===== config.mk =====
export PLATFORM = asap7
export DESIGN_NAME = ip_complex_initiator
export DESIGN_NICKNAME = d
export VERILOG_FILES = /design/src/rtl/ip_complex_initiator.sv
export SDC_FILE = /design/constraint.sdc
export NUM_CORES = 1
export LEC_CHECK = 0
export ABC_CLOCK_PERIOD_IN_PS = 467
export BUFFER_PORTS_ARGS = -buffer_cell BUFx2_ASAP7_75t_R
export CAP_MARGIN = 20
export CORE_MARGIN = 1
export CORE_UTILIZATION = 25
export CORNER = WC
export DETAILED_ROUTE_END_ITERATION = 8
export SLEW_MARGIN = 20
export SYNTH_ARGS = -nofsm -noshare
export SYNTH_HDL_FRONTEND = slang
export SYNTH_SLANG_ARGS = --single-unit

===== constraint.sdc =====
# times in ps, capacitances in fF
create_clock -name clk -period 467 [get_ports clk]
set_input_delay 46.7 -clock clk [delete_from_list [all_inputs] [get_ports clk]]
set_output_delay 46.7 -clock clk [all_outputs]
set_load 10 [all_outputs]

===== src/rtl/ip_complex_initiator.sv =====
// ip_complex_initiator
// Drives the operand side of an ip_complex instance one transaction at a time.
// A request (req_a/req_b) is accepted in IDLE and registered onto ip_din_a/b.
// The block then waits for a rising edge on ip_ready, captures ip_dout_a/b and
// offers them on the response port. If no rising edge arrives within TIMEOUT
// cycles, an error response with zeroed data is returned instead.
//
// Ports:
//   clk, rst_n            clock, asynchronous active-low reset
//   req_valid/req_ready   upstream request handshake
//   req_a[7:0], req_b[3:0] request operands
//   ip_din_a/ip_din_b     registered operands to the IP
//   ip_dout_a/ip_dout_b   IP results
//   ip_ready              IP result strobe (rising edge is significant)
//   rsp_valid/rsp_ready   downstream response handshake
//   rsp_a/rsp_b/rsp_err   response data and timeout flag
//   txn_count[CNT_W-1:0]  completed responses, wraps
//   err_count[7:0]        timeout responses, saturates at 255
module ip_complex_initiator #(
  parameter int unsigned TIMEOUT = 16,
  parameter int unsigned CNT_W   = 16
) (
  input  logic             clk,
  input  logic             rst_n,
  input  logic             req_valid,
  output logic             req_ready,
  input  logic [7:0]       req_a,
  input  logic [3:0]       req_b,
  output logic [7:0]       ip_din_a,
  output logic [3:0]       ip_din_b,
  input  logic [7:0]       ip_dout_a,
  input  logic [3:0]       ip_dout_b,
  input  logic             ip_ready,
  output logic             rsp_valid,
  input  logic             rsp_ready,
  output logic [7:0]       rsp_a,
  output logic [3:0]       rsp_b,
  output logic             rsp_err,
  output logic [CNT_W-1:0] txn_count,
  output logic [7:0]       err_count
);

  typedef enum logic [1:0] {
    ST_IDLE = 2'd0,
    ST_WAIT = 2'd1,
    ST_RESP = 2'd2
  } state_t;

  // Last counter value before the timeout fires; the counter is 0 on the
  // first WAIT edge, so the timeout lands on the TIMEOUT-th WAIT edge.
  localparam logic [7:0] TMO_LAST = 8'(TIMEOUT - 1);

  state_t     state;
  logic [7:0] tmo_cnt;
  logic       ip_ready_q;
  logic       ip_rise;

  // Only IDLE can take a new request, so the handshake needs no extra state.
  assign req_ready = (state == ST_IDLE);

  // A level that was already high when WAIT began is not a rise, which is
  // what makes a stale ready time out instead of completing instantly.
  assign ip_rise = ip_ready && !ip_ready_q;

  // Main transaction FSM with registered operand, response and counter outputs.
  always_ff @(posedge clk or negedge rst_n) begin
    if (!rst_n) begin
      state      <= ST_IDLE;
      tmo_cnt    <= 8'd0;
      ip_ready_q <= 1'b0;
      ip_din_a   <= 8'd0;
      ip_din_b   <= 4'd0;
      rsp_valid  <= 1'b0;
      rsp_a      <= 8'd0;
      rsp_b      <= 4'd0;
      rsp_err    <= 1'b0;
      txn_count  <= '0;
      err_count  <= 8'd0;
    end else begin
      ip_ready_q <= ip_ready;
      case (state)
        ST_IDLE: begin
          if (req_valid) begin
            ip_din_a <= req_a;
            ip_din_b <= req_b;
            tmo_cnt  <= 8'd0;
            state    <= ST_WAIT;
          end
        end
        ST_WAIT: begin
          // A rise on the same edge as the timeout still counts as success.
          if (ip_rise) begin
            rsp_a     <= ip_dout_a;
            rsp_b     <= ip_dout_b;
            rsp_err   <= 1'b0;
            rsp_valid <= 1'b1;
            state     <= ST_RESP;
          end else begin
            tmo_cnt <= tmo_cnt + 8'd1;
            if (tmo_cnt == TMO_LAST) begin
              rsp_a     <= 8'd0;
              rsp_b     <= 4'd0;
              rsp_err   <= 1'b1;
              rsp_valid <= 1'b1;
              state     <= ST_RESP;
            end
          end
        end
        ST_RESP: begin
          if (rsp_ready) begin
            rsp_valid <= 1'b0;
            state     <= ST_IDLE;
            txn_count <= txn_count + CNT_W'(1);
            if (rsp_err && (err_count != 8'hFF)) begin
              err_count <= err_count + 8'd1;
            end
          end
        end
        default: begin
          state     <= ST_IDLE;
          rsp_valid <= 1'b0;
        end
      endcase
    end
  end

endmodule


* Yosys cells after proc, flatten, opt, wreduce, memory -nomap -nowiden
Index checks and enable logic that the tools add are counted.
** Word-level totals
- Register bits after elaboration :: 61
- Bits of input ports :: 29
- Output and inout bits :: 51
- Logic and storage cells :: 53
** Cells by class
- $add $sub $neg :: 3
- Equal/unequal tests :: 8
- Muxes and demuxes :: 17
- Bitwise gates (word level) :: 1
- Reduce and logical (&&, ||, !) cells :: 13
** Operators with widths (number)
- 8-bit 2-to-1 mux :: 4
- 16-bit by 1-bit adder with 16-bit output (second input constant) :: 1
- 8-bit by 1-bit adder with 8-bit output (second input constant) :: 2
- 8-bit one-hot mux with 2 select lines :: 1
- 3-bit AND reduction :: 4
- 8-bit by 4-bit == test with 1-bit output (second input constant) :: 1
- 2-bit 2-to-1 mux :: 4
- 4-bit 2-to-1 mux :: 2
- 8-bit != test (second input constant) :: 1
- 2-bit != test (second input constant) :: 3
- 2-bit one-hot mux with 3 select lines :: 1
- 2-bit AND reduction :: 3
- 1-bit 2-to-1 mux :: 4
- 2-bit nonzero test :: 2
- 3-bit != test (second input constant) :: 1
- 1-bit one-hot mux with 3 select lines :: 1
- 2-bit by 1-bit == test with 1-bit output (second input constant) :: 1
- 2-bit == test (second input constant) :: 1
- 1-bit logical AND :: 2
- 2-bit logical NOT :: 1
- 1-bit logical NOT :: 1
- 1-bit NOT :: 1

* Longest topological paths before layout
Gate-level depths: netlist (run 1).
- Word-level depth :: 4
- Mapped depth :: 7

* Worst setup path after synthesis (run 1)
OpenSTA, ideal clock, no wires.
- Path kind :: register to register
- Start :: register txn_count[4]
- End :: register txn_count[14]
- Arrival :: 361.9 ps
- Path slack :: 63.1 ps
- Cell stages (with the launch flop) :: 5
- Period minus slack after synthesis :: 403.9 ps
- Cell sequence :: DFFASRHQNx1 OR4x1 OR4x1 OR5x1 XNOR2x1
** Between the ends
- Word-level cells in the longest chain between the ends :: 1
** Ends and longest elaborated chain
- start, declared :: line 39 : output logic [CNT_W-1:0] txn_count,
- start signal, assigned :: line 113 : txn_count <= txn_count + CNT_W'(1);
- 16-bit by 1-bit adder with 16-bit output :: line 113
No other way between the ends.
A chain may end at the register's enable or synchronous reset.

* Worst setup path after layout (run 1)
- Start :: register txn_count[0]
- End :: register txn_count[7]
Same word-level chain as after synthesis.

==> results of run 1 <==
==> logic make-up after synthesis <==
logic type	count (synthesis)	synth area share (%)
xor gates and xnor gates	18	6.99
and+or+nand+nor	76	17.0
AOI/OAI and AO/OA	49	13.3
buffers and inverters	67	8.26
DFF	61	54.4
other	1	0.103
==> metrics by stage <==
step	setup WS [ps]	instances	utilization, %	power [µW]	hold slack (ps)
after CTS	27.0	533	33.3	618	3.33
after global routing	19.4	539	33.5	635	0.0650
after detailed placement	28.4	501	31.5	520	58.3
after floorplan	63.1	332	-	458	18.5
after global placement	35.9	501	31.5	518	58.0
final	24.9	539	33.5	613	7.57
==> per-layer routing <==
| layer | track usage, % | share of wire, % | vias to the layer above |
|---|---|---|---|
| M7 | 0 | 0 | - |
| M6 | 0 | 0 | 0 |
| M5 | 1.92 | 4.2 | 0 |
| M4 | 3.10 | 12 | 46 |
| M3 | 8.66 | 45 | 191 |
| M2 | 10.9 | 38 | 1703 |
| M1 | - | - | 1150 |
==> cell usage in the layout, fill, tap and decap left out, drive strengths merged <==
cell type  count
AND2          18
AND3           7
AND4           2
AO21          14
AO22          12
AOI21          6
BUF          121
DFFASRHQN     61
INV           57
NAND2          5
NAND3          1
NOR2           4
OA21           4
OA211          2
OA31           1
OAI21         10
OR2            5
OR3           13
OR4           14
OR5            7
TIEHI         61
XNOR2         17
XOR2           1
==> final cells by class <==
class	count	area (µm²)	area share [%]
tie	61	2.67	4.72
clock buffer	14	1.65	2.91
sequential	61	23.1	40.9
multi-input combinational	143	15.8	28.0
tap	96	2.80	4.95
inverter	55	2.42	4.28
clock inverter	2	0.160	0.284
timing repair buffer	107	7.86	13.9
==> power by group through the flow <==
stage / Combinational, µW / Sequential [µW] / Clock, µW
floorplan: 265 / 192 / 0
global placement: 321 / 197 / 0
detailed placement: 322 / 198 / 0
CTS: 325 / 195 / 97.9
global route: 335 / 198 / 102
finish: 323 / 195 / 95.5
==> worst max-delay path, stage by stage (launching register included) <==
cell and delay [ps]:
DFFASRHQNx1 114, OR3x1 53, OR4x1 111, OR5x1 86, XNOR2x2 47
==> how the worst max path moves through the flow <==
stage            startpoint       endpoint  cells past startpoint
2_1_floorplan  txn_count[4]  txn_count[14]                      4
3_3_place_gp   txn_count[0]  txn_count[10]                      4
3_5_place_dp   txn_count[0]  txn_count[10]                      4
4_1_cts        txn_count[0]   txn_count[7]                      4
5_1_grt        txn_count[0]   txn_count[7]                      4
6_report       txn_count[0]   txn_count[7]                      4
==> flip-flops by register name (all words and copies together) (netlist names) <==
register and flops:
err_count 8, tmo_cnt 8, txn_count 16, ip_din_b 4, rsp_err 1, ip_ready_q 1
rsp_b 4, rsp_a 8, state 2, ip_din_a 8, rsp_valid 1
==> repair_timing <==
action | 4_1_cts | 5_1_grt
resized for setup | 0 | 0
hold buffers | 16 | 6
endpoints found under the hold margin | 55 | 6
setup buffers | 0 | 0
==> metrics.md, run 1 <==
| Metric | Value |
|---|---|
| Design area | `around 57 µm²` |
| Setup violators final | `0` |
| Cells on worst reg2reg path | `4` |
| R2r startpoint | `txn_count[0]` |
| Fmax | `2260 MHz` |
| Worst-Margin Slew | `199 ps` |
| Mapped Area | `42.5 µm²` |
| Via count | `3,090` |
| Clock sinks | `61` |
| Hold Path Origin | `req_a[7]` |
| Leak pwr | `0.499 µW` |
| Netlist cell types | `30` |
| Element type at the critical path end | `flip-flop` |
| Die width | `between 15 and 20 µm` |
| Hold Crit Depth | `3` |
| Async set-reset flop share out of synthesis | `between 90% and 100%` |
| Std-Cell Rows | `between 40 and 50` |
| Sw frac | `48.4%` |
| M2 WL | `about 340 µm` |
| Post-DRT Antenna Nets | `0` |
| # DRC | `0` |
| WHS Endpoint | `ip_din_a[7]` |
| WL M3 | `approximately 400 µm` |
| Post-DP Area | `53.1 µm²` |
| DIE AREA | `226 µm²` |
| Post-Synthesis Cells | `272` |
| Skew final | `5.98 ps` |
| YS warnings | `1` |
| Initial Utilization | `25.2%` |
| Switching power | `297 µW` |
| Clock Path Buffers | `2` |
| Global route overflow | `0` |
| Layout cell share with drive strength beyond 1 | `39.5%` |
| Cell type with the highest aggregate area in the netlist | `DFFASRHQNx1` |
| Max-cap violations | `0` |
| Core Region | `around 170 µm²` |
| Drt via density | `5.73` |
| Dominant cells by area after synthesis | `DFFASRHQNx1 54%, INVx1 5.6%, XNOR2x2 4.1%` |
| Htree depth | `3` |
| Clock Pin Slew Worst Setup and Hold Paths | `31 ps` |
| FF+latch count, synth | `61` |
| Combinational share of power | `52.6%` |
| GRT Total Usage | `under 10%` |
| Clock power share | `about 16%` |
| Setup crit start kind | `flip-flop` |
| Final worst-path cycle share | `94.7%` |
| Reg2Reg Setup Slack | `25 ps` |
| Register area share after synthesis | `54.4%` |
| Relative slew slack | `about 38%` |
| TNS Setup | `0 ps` |
| Fillers | `799` |
| VDD IR max | `about 2.0 mV` |
| CTS tree | `built` |
| WS Path Type | `flip-flop to flip-flop` |
| Vias in the first global route | `2,944` |
| Nets | `467` |
| Clock Latency Late Sink | `91 ps` |
| Top-count cell post-synth | `DFFASRHQNx1` |
| Final wirelength | `881 µm` |
| # IOs | `80` |
| Mean Syn Cell Area | `0.156 µm²` |
| Share of the synthesized area in the top cell type | `54.4%` |
| Max Slew Vio Count | `0` |
| Crit path DAT | `between 500 and 600 ps` |
| Minimum clock period | `442 ps` |
| Root Buffer | `BUFx4` |
| First-pass GRT wire length | `~1400 µm` |
| Required @ worst endpoint | `530 ps` |
| Total CTS buffers | `9` |
| PwrDens | `~11,000 nW/µm²` |
| First-pass iteration count of the detailed router | `4` |
| Reg power frac | `31.8%` |
| Reg2reg end | `txn_count[7]` |
| Commonest cells post-synth | `61 x DFFASRHQNx1, 54 x INVx1, 17 x AND2x2, 14 x AO21x1` |
| Internal power | `316 µW` |
| CP Max Fanout | `13` |
| GP Congestion | `0.538` |
| Die Span Y | `approximately 15 µm` |
| Final Hold Vio Count | `0` |
| Largest net degree at the start of global routing | `43` |
| Outcome | `completed` |
| DR WL/cell | `1.63 µm` |
| Port bufs | `79` |
| Synth Flop Type | `DFFASRHQNx1` |
| RSZ-0062 raised after global routing | `no` |
| Final HPWL DP | `633 µm` |
| M4 wire length | `108 µm` |
| Area Overhead vs Synth | `32.9%` |
| Worst Hold Class | `input pin to flip-flop` |
| Initial drt markers | `107` |
| # diodes | `0` |
Power figures use the tool's default switching activity.
==> inputs of run 2 (changes only) <==
- ABC_CLOCK_PERIOD_IN_PS: 467 -> 360
- clock period: 467 -> 360 ps (I/O delays scaled with it)
==> metrics.md, run 2 (synthesis gave the netlist of run 1 again) <==
| Metric | Value |
|---|---|
| Critical path's slowest cell | `DFFASRHQNx1` |
| Core Region | `169 µm² (unchanged)` |
| Setup ws final | `-29.3 ps (-54.2 ps)` |
| Std-Cell Rows | `48 (unchanged)` |
| Switching power | `399 µW (+34%)` |
| Crit path depth | `5 (+1)` |
| Sw frac | `46.7% (-1.7 points)` |
| DR WL/cell | `1.58 µm (-3.2%)` |
| Layout cell share with drive strength beyond 1 | `49.5% (+10 points)` |
| CP Cell Sequence | `OR3x1 -> OR4x2 -> BUFx3 -> OR3x1 -> XNOR2x2` |
| Die width | `15.0 µm (unchanged)` |
| # diodes | `0 (unchanged)` |
| Reg2Reg Setup Slack | `-29 ps (-54 ps)` |
| Crit path DAT | `453 ps (-52 ps)` |
| Total CTS buffers | `9 (unchanged)` |
| M2 Track Usage GR | `10.6% (-0.28 points)` |
| GP Congestion | `0.520 (-3.3%)` |
| Register with the most flip-flops | `txn_count` |
| Clock sinks | `61 (unchanged)` |
| Largest stage delay, worst path | `96 ps (-19 ps)` |
| First-pass GRT wire length | `1540 µm (+7.1%)` |
| Setup crit start kind | `flip-flop` |
| Crit-path leading delay family | `simple AND/OR/NAND/NOR gates` |
| # DRC | `0 (unchanged)` |
| Element type at the critical path end | `flip-flop` |
| # IOs | `80 (unchanged)` |
| Fmax | `2570 MHz (+14%)` |
| Setup Slack @ Placement | `-39.7 ps (-68.2 ps)` |
| Worst Hold Class | `input pin to asynchronous set/reset pin` |
| DIE AREA | `226 µm² (unchanged)` |
| Root Buffer | `BUFx4` |
| Cells on worst reg2reg path | `5 (+1)` |
| Clock Pin Slew Worst Setup and Hold Paths | `31 ps (about the same)` |
| Worst-Margin Slew | `182 ps (-16.5 ps)` |
| Clock Latency Late Sink | `91 ps (about the same)` |
| Via count | `3,327 (+7.7%)` |
| Final Hold Vio Count | `0 (unchanged)` |
| Port bufs | `79 (unchanged)` |
| Most frequent cells in the layout | `154 x BUFx2, 61 x DFFASRHQNx1, 61 x TIEHIx1` |
| Die Span Y | `15.0 µm (unchanged)` |
| CP Max Fanout | `5 (-8)` |
| Leak pwr | `0.612 µW (+23%)` |
| Max-cap violations | `0 (unchanged)` |
| Setup violators final | `32 (+32)` |
| Initial Utilization | `25.2% (unchanged)` |
| Largest net degree at the start of global routing | `35 (-19%)` |
| Fin util | `37.3% (+3.7 points)` |
| Htree depth | `3 (unchanged)` |
| Combinational share of power | `57.5% (+4.9 points)` |
| DP Cell Count | `535 (+6.8%)` |
| PwrDens | `13,600 nW/µm² (+25%)` |
| Required @ worst endpoint | `423 ps (-106 ps)` |
| CTS tree | `built` |
| Fin cells | `611 (+13%)` |
| M4 Track Usage GR | `2.31% (-0.78 points)` |
| Post-DRT Antenna Nets | `0 (unchanged)` |
| Commonest non-fill, non-tap cell in the layout | `BUFx2` |
| Final worst-path cycle share | `108% (+13 points)` |
| R2r startpoint | `txn_count[2]` |
| Failing checks | `setup timing` |
| Internal power | `454 µW (+44%)` |
| Outcome | `finished with violations` |
| Initial drt markers | `99 (-7.5%)` |
| Reg2reg end | `txn_count[5]` |
| Clock power share | `14.4% (-1.2 points)` |
| Vias in the first global route | `3,267 (+11%)` |
| RSZ-0062 raised after global routing | `yes` |
| Area Overhead vs Synth | `47.8%` |
| Reg power frac | `28.1% (-3.7 points)` |
| First-pass iteration count of the detailed router | `3 (-1)` |
| Crit path buf inv count | `1 (+1)` |
| Drt via density | `5.45 (-5.0%)` |
| Busiest grt layer | `M3` |
| Final wirelength | `967 µm (+9.8%)` |
| Nets | `539 (+15%)` |
| Largest register FFs | `16 (unchanged)` |
| Skew final | `6.08 ps (+0.106 ps)` |
| Cell mode on critical path | `OR3x1` |
| GRT Total Usage | `5.36% (+0.42 points)` |
| Minimum clock period | `389 ps (-52.8 ps)` |
| Design area | `62.8 µm² (+11%)` |
| Final HPWL DP | `664 µm (+5.0%)` |
| VDD IR max | `2.24 mV (+11%)` |
| Relative slew slack | `43.0% (+5.2 points)` |
| Global route overflow | `0 (unchanged)` |
| WS Path Type | `flip-flop to flip-flop` |
| Post-layout power | `854 µW (+39%)` |
| Clock Path Buffers | `2 (unchanged)` |
| Post-DP Area | `55.8 µm² (+5.0%)` |
| M3 GRT Util | `11.0% (+2.3 points)` |
| Max Slew Vio Count | `0 (unchanged)` |
## run 2: worst max path at each step
stage	startpoint	end	slack (ps)
after floorplan	txn_count[4]	txn_count[14]	-43
after global placement	txn_count[2]	txn_count[11]	-33
after detailed placement	txn_count[2]	txn_count[5]	-40
after CTS	txn_count[2]	txn_count[5]	-32
after global routing	txn_count[0]	txn_count[5]	-44
final	txn_count[2]	txn_count[5]	-29
## run 2: area by class of cell
class                      count  area [µm²]
inverter                      55        2.46
tap                           96        2.80
clock inverter                 2       0.160
fill                         823         106
multi-input combinational    146        16.5
sequential                    61        23.1
timing repair buffer         176        13.5
clock buffer                  14        1.65
tie                           61        2.67
## run 2: per-stage QoR
step	setup TNS, ps	hold slack (ps)
floorplan	-548	7.75
global placement	-302	47.0
detailed placement	-425	47.7
CTS	-411	0.227
global route	-746	5.15
finish	-367	9.92
## run 2: worst min-delay path, delay by kind of cell
kind,cells,cell delay [ps]
buffers and inverters,4,111
## run 2: metal layers
metal  routed length [µm]  up-vias
M3                    494      164
M1                      -     1304
M5                     43        0
M6                      0        0
M4                     75       55
M7                      0        -
M2                    354     1804
## run 2: power groups by stage
stage / sequential, µW / combinational, µW / clock (µW)
floorplan: 250 / 345 / 0
global placement: 246 / 445 / 0
detailed placement: 247 / 448 / 0
CTS: 240 / 476 / 127
global route: 243 / 509 / 132
finish: 240 / 491 / 123
## run 2: repair_timing
action / in CTS / in global routing
gates cloned: 2 / 1
gates resized for setup: 12 / 23
pin swaps: 17 / 17
endpoints found under the setup margin: 39 / 54
hold endpoints to repair: 53 / 1
setup buffers: 8 / 6
hold buffers: 42 / 1
==> inputs of run 3 (changes only) <==
==> constraint.sdc (replaced) <==
# times in ps, capacitances in fF
create_clock -name clk -period 360 [get_ports clk]
set_input_delay 72 -clock clk [delete_from_list [all_inputs] [get_ports clk]]
set_output_delay 72 -clock clk [all_outputs]
set_load 10 [all_outputs]
==> metrics.md, run 3 (synthesis gave the netlist of run 1 again) <==
| Metric | Value |
|---|---|
| Outcome | `finished with violations` |
| Failing checks | `setup timing` |
| Worst Hold Class | `input pin to asynchronous set/reset pin` |
| Worst-Margin Slew | `110 ps (-72.0 ps)` |
| Largest register FFs | `16 (unchanged)` |
| Setup violators final | `29 (-9.4%)` |
| Layout cell share with drive strength beyond 1 | `50.5% (+0.99 points)` |
| Root Buffer | `BUFx4` |
| Final wirelength | `960 µm (-0.72%)` |
| Final Hold Vio Count | `0 (unchanged)` |
| Clock Path Buffers | `2 (unchanged)` |
| Fmax | `2550 MHz (-0.60%)` |
| Final worst-path cycle share | `109% (+0.66 points)` |
| Initial Utilization | `25.2% (unchanged)` |
| Required @ worst endpoint | `422 ps (-2 ps)` |
| Max-cap violations | `0 (unchanged)` |
| DR WL/cell | `1.61 µm (+1.9%)` |
| Crit-path leading delay family | `simple AND/OR/NAND/NOR gates` |
| Final HPWL DP | `669 µm (+0.74%)` |
| Element type at the critical path end | `flip-flop` |
| DP Cell Count | `535 (unchanged)` |
| Leak pwr | `0.669 µW (+9.4%)` |
| Nets | `523 (-3.0%)` |
| # DRC | `0 (unchanged)` |
| Skew final | `5.89 ps (-0.192 ps)` |
| Largest net degree at the start of global routing | `32 (-8.6%)` |
| Drt via density | `5.52 (+1.4%)` |
| Crit path DAT | `453 ps (about the same)` |
| GRT Total Usage | `5.33% (-0.026 points)` |
| GP Congestion | `0.520 (about the same)` |
| Clock Latency Late Sink | `90 ps (about the same)` |
| Largest stage delay, worst path | `97 ps (+2 ps)` |
| Area Overhead vs Synth | `50.5%` |
| CP Max Fanout | `9 (+4)` |
| PwrDens | `14,200 nW/µm² (+4.6%)` |
| First-pass iteration count of the detailed router | `3 (unchanged)` |
| Fillers | `842 (+2.3%)` |
| Core Region | `169 µm² (unchanged)` |
| # diodes | `0 (unchanged)` |
| VDD IR max | `2.46 mV (+10%)` |
| DIE AREA | `226 µm² (unchanged)` |
| Via count | `3,285 (-1.3%)` |
| TNS Setup | `-270 ps (+96.3 ps)` |
| Setup crit start kind | `flip-flop` |
| Total CTS buffers | `9 (unchanged)` |
| Std-Cell Rows | `48 (unchanged)` |
| Fin cells | `595 (-2.6%)` |
| Vias in the first global route | `3,230 (-1.1%)` |
| Commonest non-fill, non-tap cell in the layout | `BUFx2` |
| Crit path buf inv count | `1 (unchanged)` |
| Clock Pin Slew Worst Setup and Hold Paths | `32 ps (about the same)` |
| # IOs | `80 (unchanged)` |
| Port bufs | `79 (unchanged)` |
| Post-DRT Antenna Nets | `0 (unchanged)` |
| Minimum clock period | `392 ps (+2.37 ps)` |
| Clock sinks | `61 (unchanged)` |
| CP Cell Sequence | `OR3x1 -> OR4x1 -> BUFx6f -> OR5x1 -> XNOR2x2` |
| First-pass GRT wire length | `1530 µm (-0.72%)` |
| Global route overflow | `0 (unchanged)` |
| Setup Slack @ Placement | `-27.3 ps (+12.4 ps)` |
| Most frequent cells in the layout | `103 x BUFx2, 61 x DFFASRHQNx1, 61 x TIEHIx1` |
| Critical path's slowest cell | `DFFASRHQNx1` |
| RSZ-0062 raised after global routing | `yes` |
| Max Slew Vio Count | `0 (unchanged)` |
| CTS tree | `built` |
| Register with the most flip-flops | `txn_count` |
| Relative slew slack | `65.5% (+22 points)` |
| Die width | `15.0 µm (unchanged)` |
| Htree depth | `3 (unchanged)` |
| WS Path Type | `flip-flop to flip-flop` |
| Die Span Y | `15.0 µm (unchanged)` |
| Setup ws final | `-31.6 ps (-2.37 ps)` |
| Initial drt markers | `97 (-2.0%)` |
run 3: worst reg2reg max path, delay by kind of cell (launching register included):
family,cells,stage delay [ps]
XOR/XNOR,1,46
buffers and inverters,1,35
AND/OR/NAND/NOR,3,185
flip-flops,1,97
run 3: worst paths after layout:
check                             startpoint             to  slack, ps  depth (start not counted)
max in group asynchronous              rst_n       rsp_a[5]        236                          3
worst max-delay path            txn_count[0]  txn_count[10]        -32                          5
worst min-delay path                   rst_n   err_count[5]          6                          2
worst max register to register  txn_count[0]  txn_count[10]        -32                          5
worst min register to register     rsp_valid      rsp_valid         83                          1
min in group clk                ip_dout_a[0]       rsp_a[0]         10                          2
run 3: power by group:
part | internal [µW] | switching [µW] | leakage [µW]
Sequential | 218 | 20.8 | 0.143
Clock | 66.6 | 57.3 | 0.0310
Combinational | 214 | 332 | 0.495
Total | 498 | 411 | 0.669
run 3: layout make-up:
cell class | count | area (µm²) | area share (%)
Tap cell | 96 | 2.80 | 4.37
Sequential cell | 61 | 23.1 | 36.1
Clock inverter | 2 | 0.160 | 0.251
Inverter | 55 | 2.78 | 4.35
Clock buffer | 14 | 1.65 | 2.57
Timing Repair Buffer | 162 | 14.6 | 22.8
Tie cell | 61 | 2.67 | 4.17
Multi-Input combinational cell | 144 | 16.2 | 25.4
run 3: per-layer routing:
layer	GRT usage [%]	routed length [µm]	vias to the layer above
M3	10.2	469	156
M1	-	-	1266
M7	0	0	-
M4	2.07	76	58
M6	0	0	0
M5	3.04	54	0
M2	11.0	359	1805
run 3: per-stage QoR:
step | util [%] | total power, µW | hold slack [ps] | cell area (µm²)
floorplan | - | 595 | 43.8 | 45.3
global placement | 33.1 | 691 | 83.2 | 55.9
detailed placement | 33.1 | 695 | 83.4 | 55.9
CTS | 36.2 | 873 | 3.80 | 61.1
global route | 37.9 | 941 | 1.21 | 64.0
finish | 37.9 | 910 | 5.83 | 64.0
run 3: timing repair:
| action | CTS | global route |
|---|---|---|
| hold buffers | 2 | 0 |
| setup buffers | 19 | 23 |
| gates resized for setup | 81 | 44 |
| pin swaps | 10 | 10 |
| gates cloned | 1 | 0 |
| endpoints found under the setup margin | 58 | 65 |
| endpoints found under the hold margin | 19 | 0 |
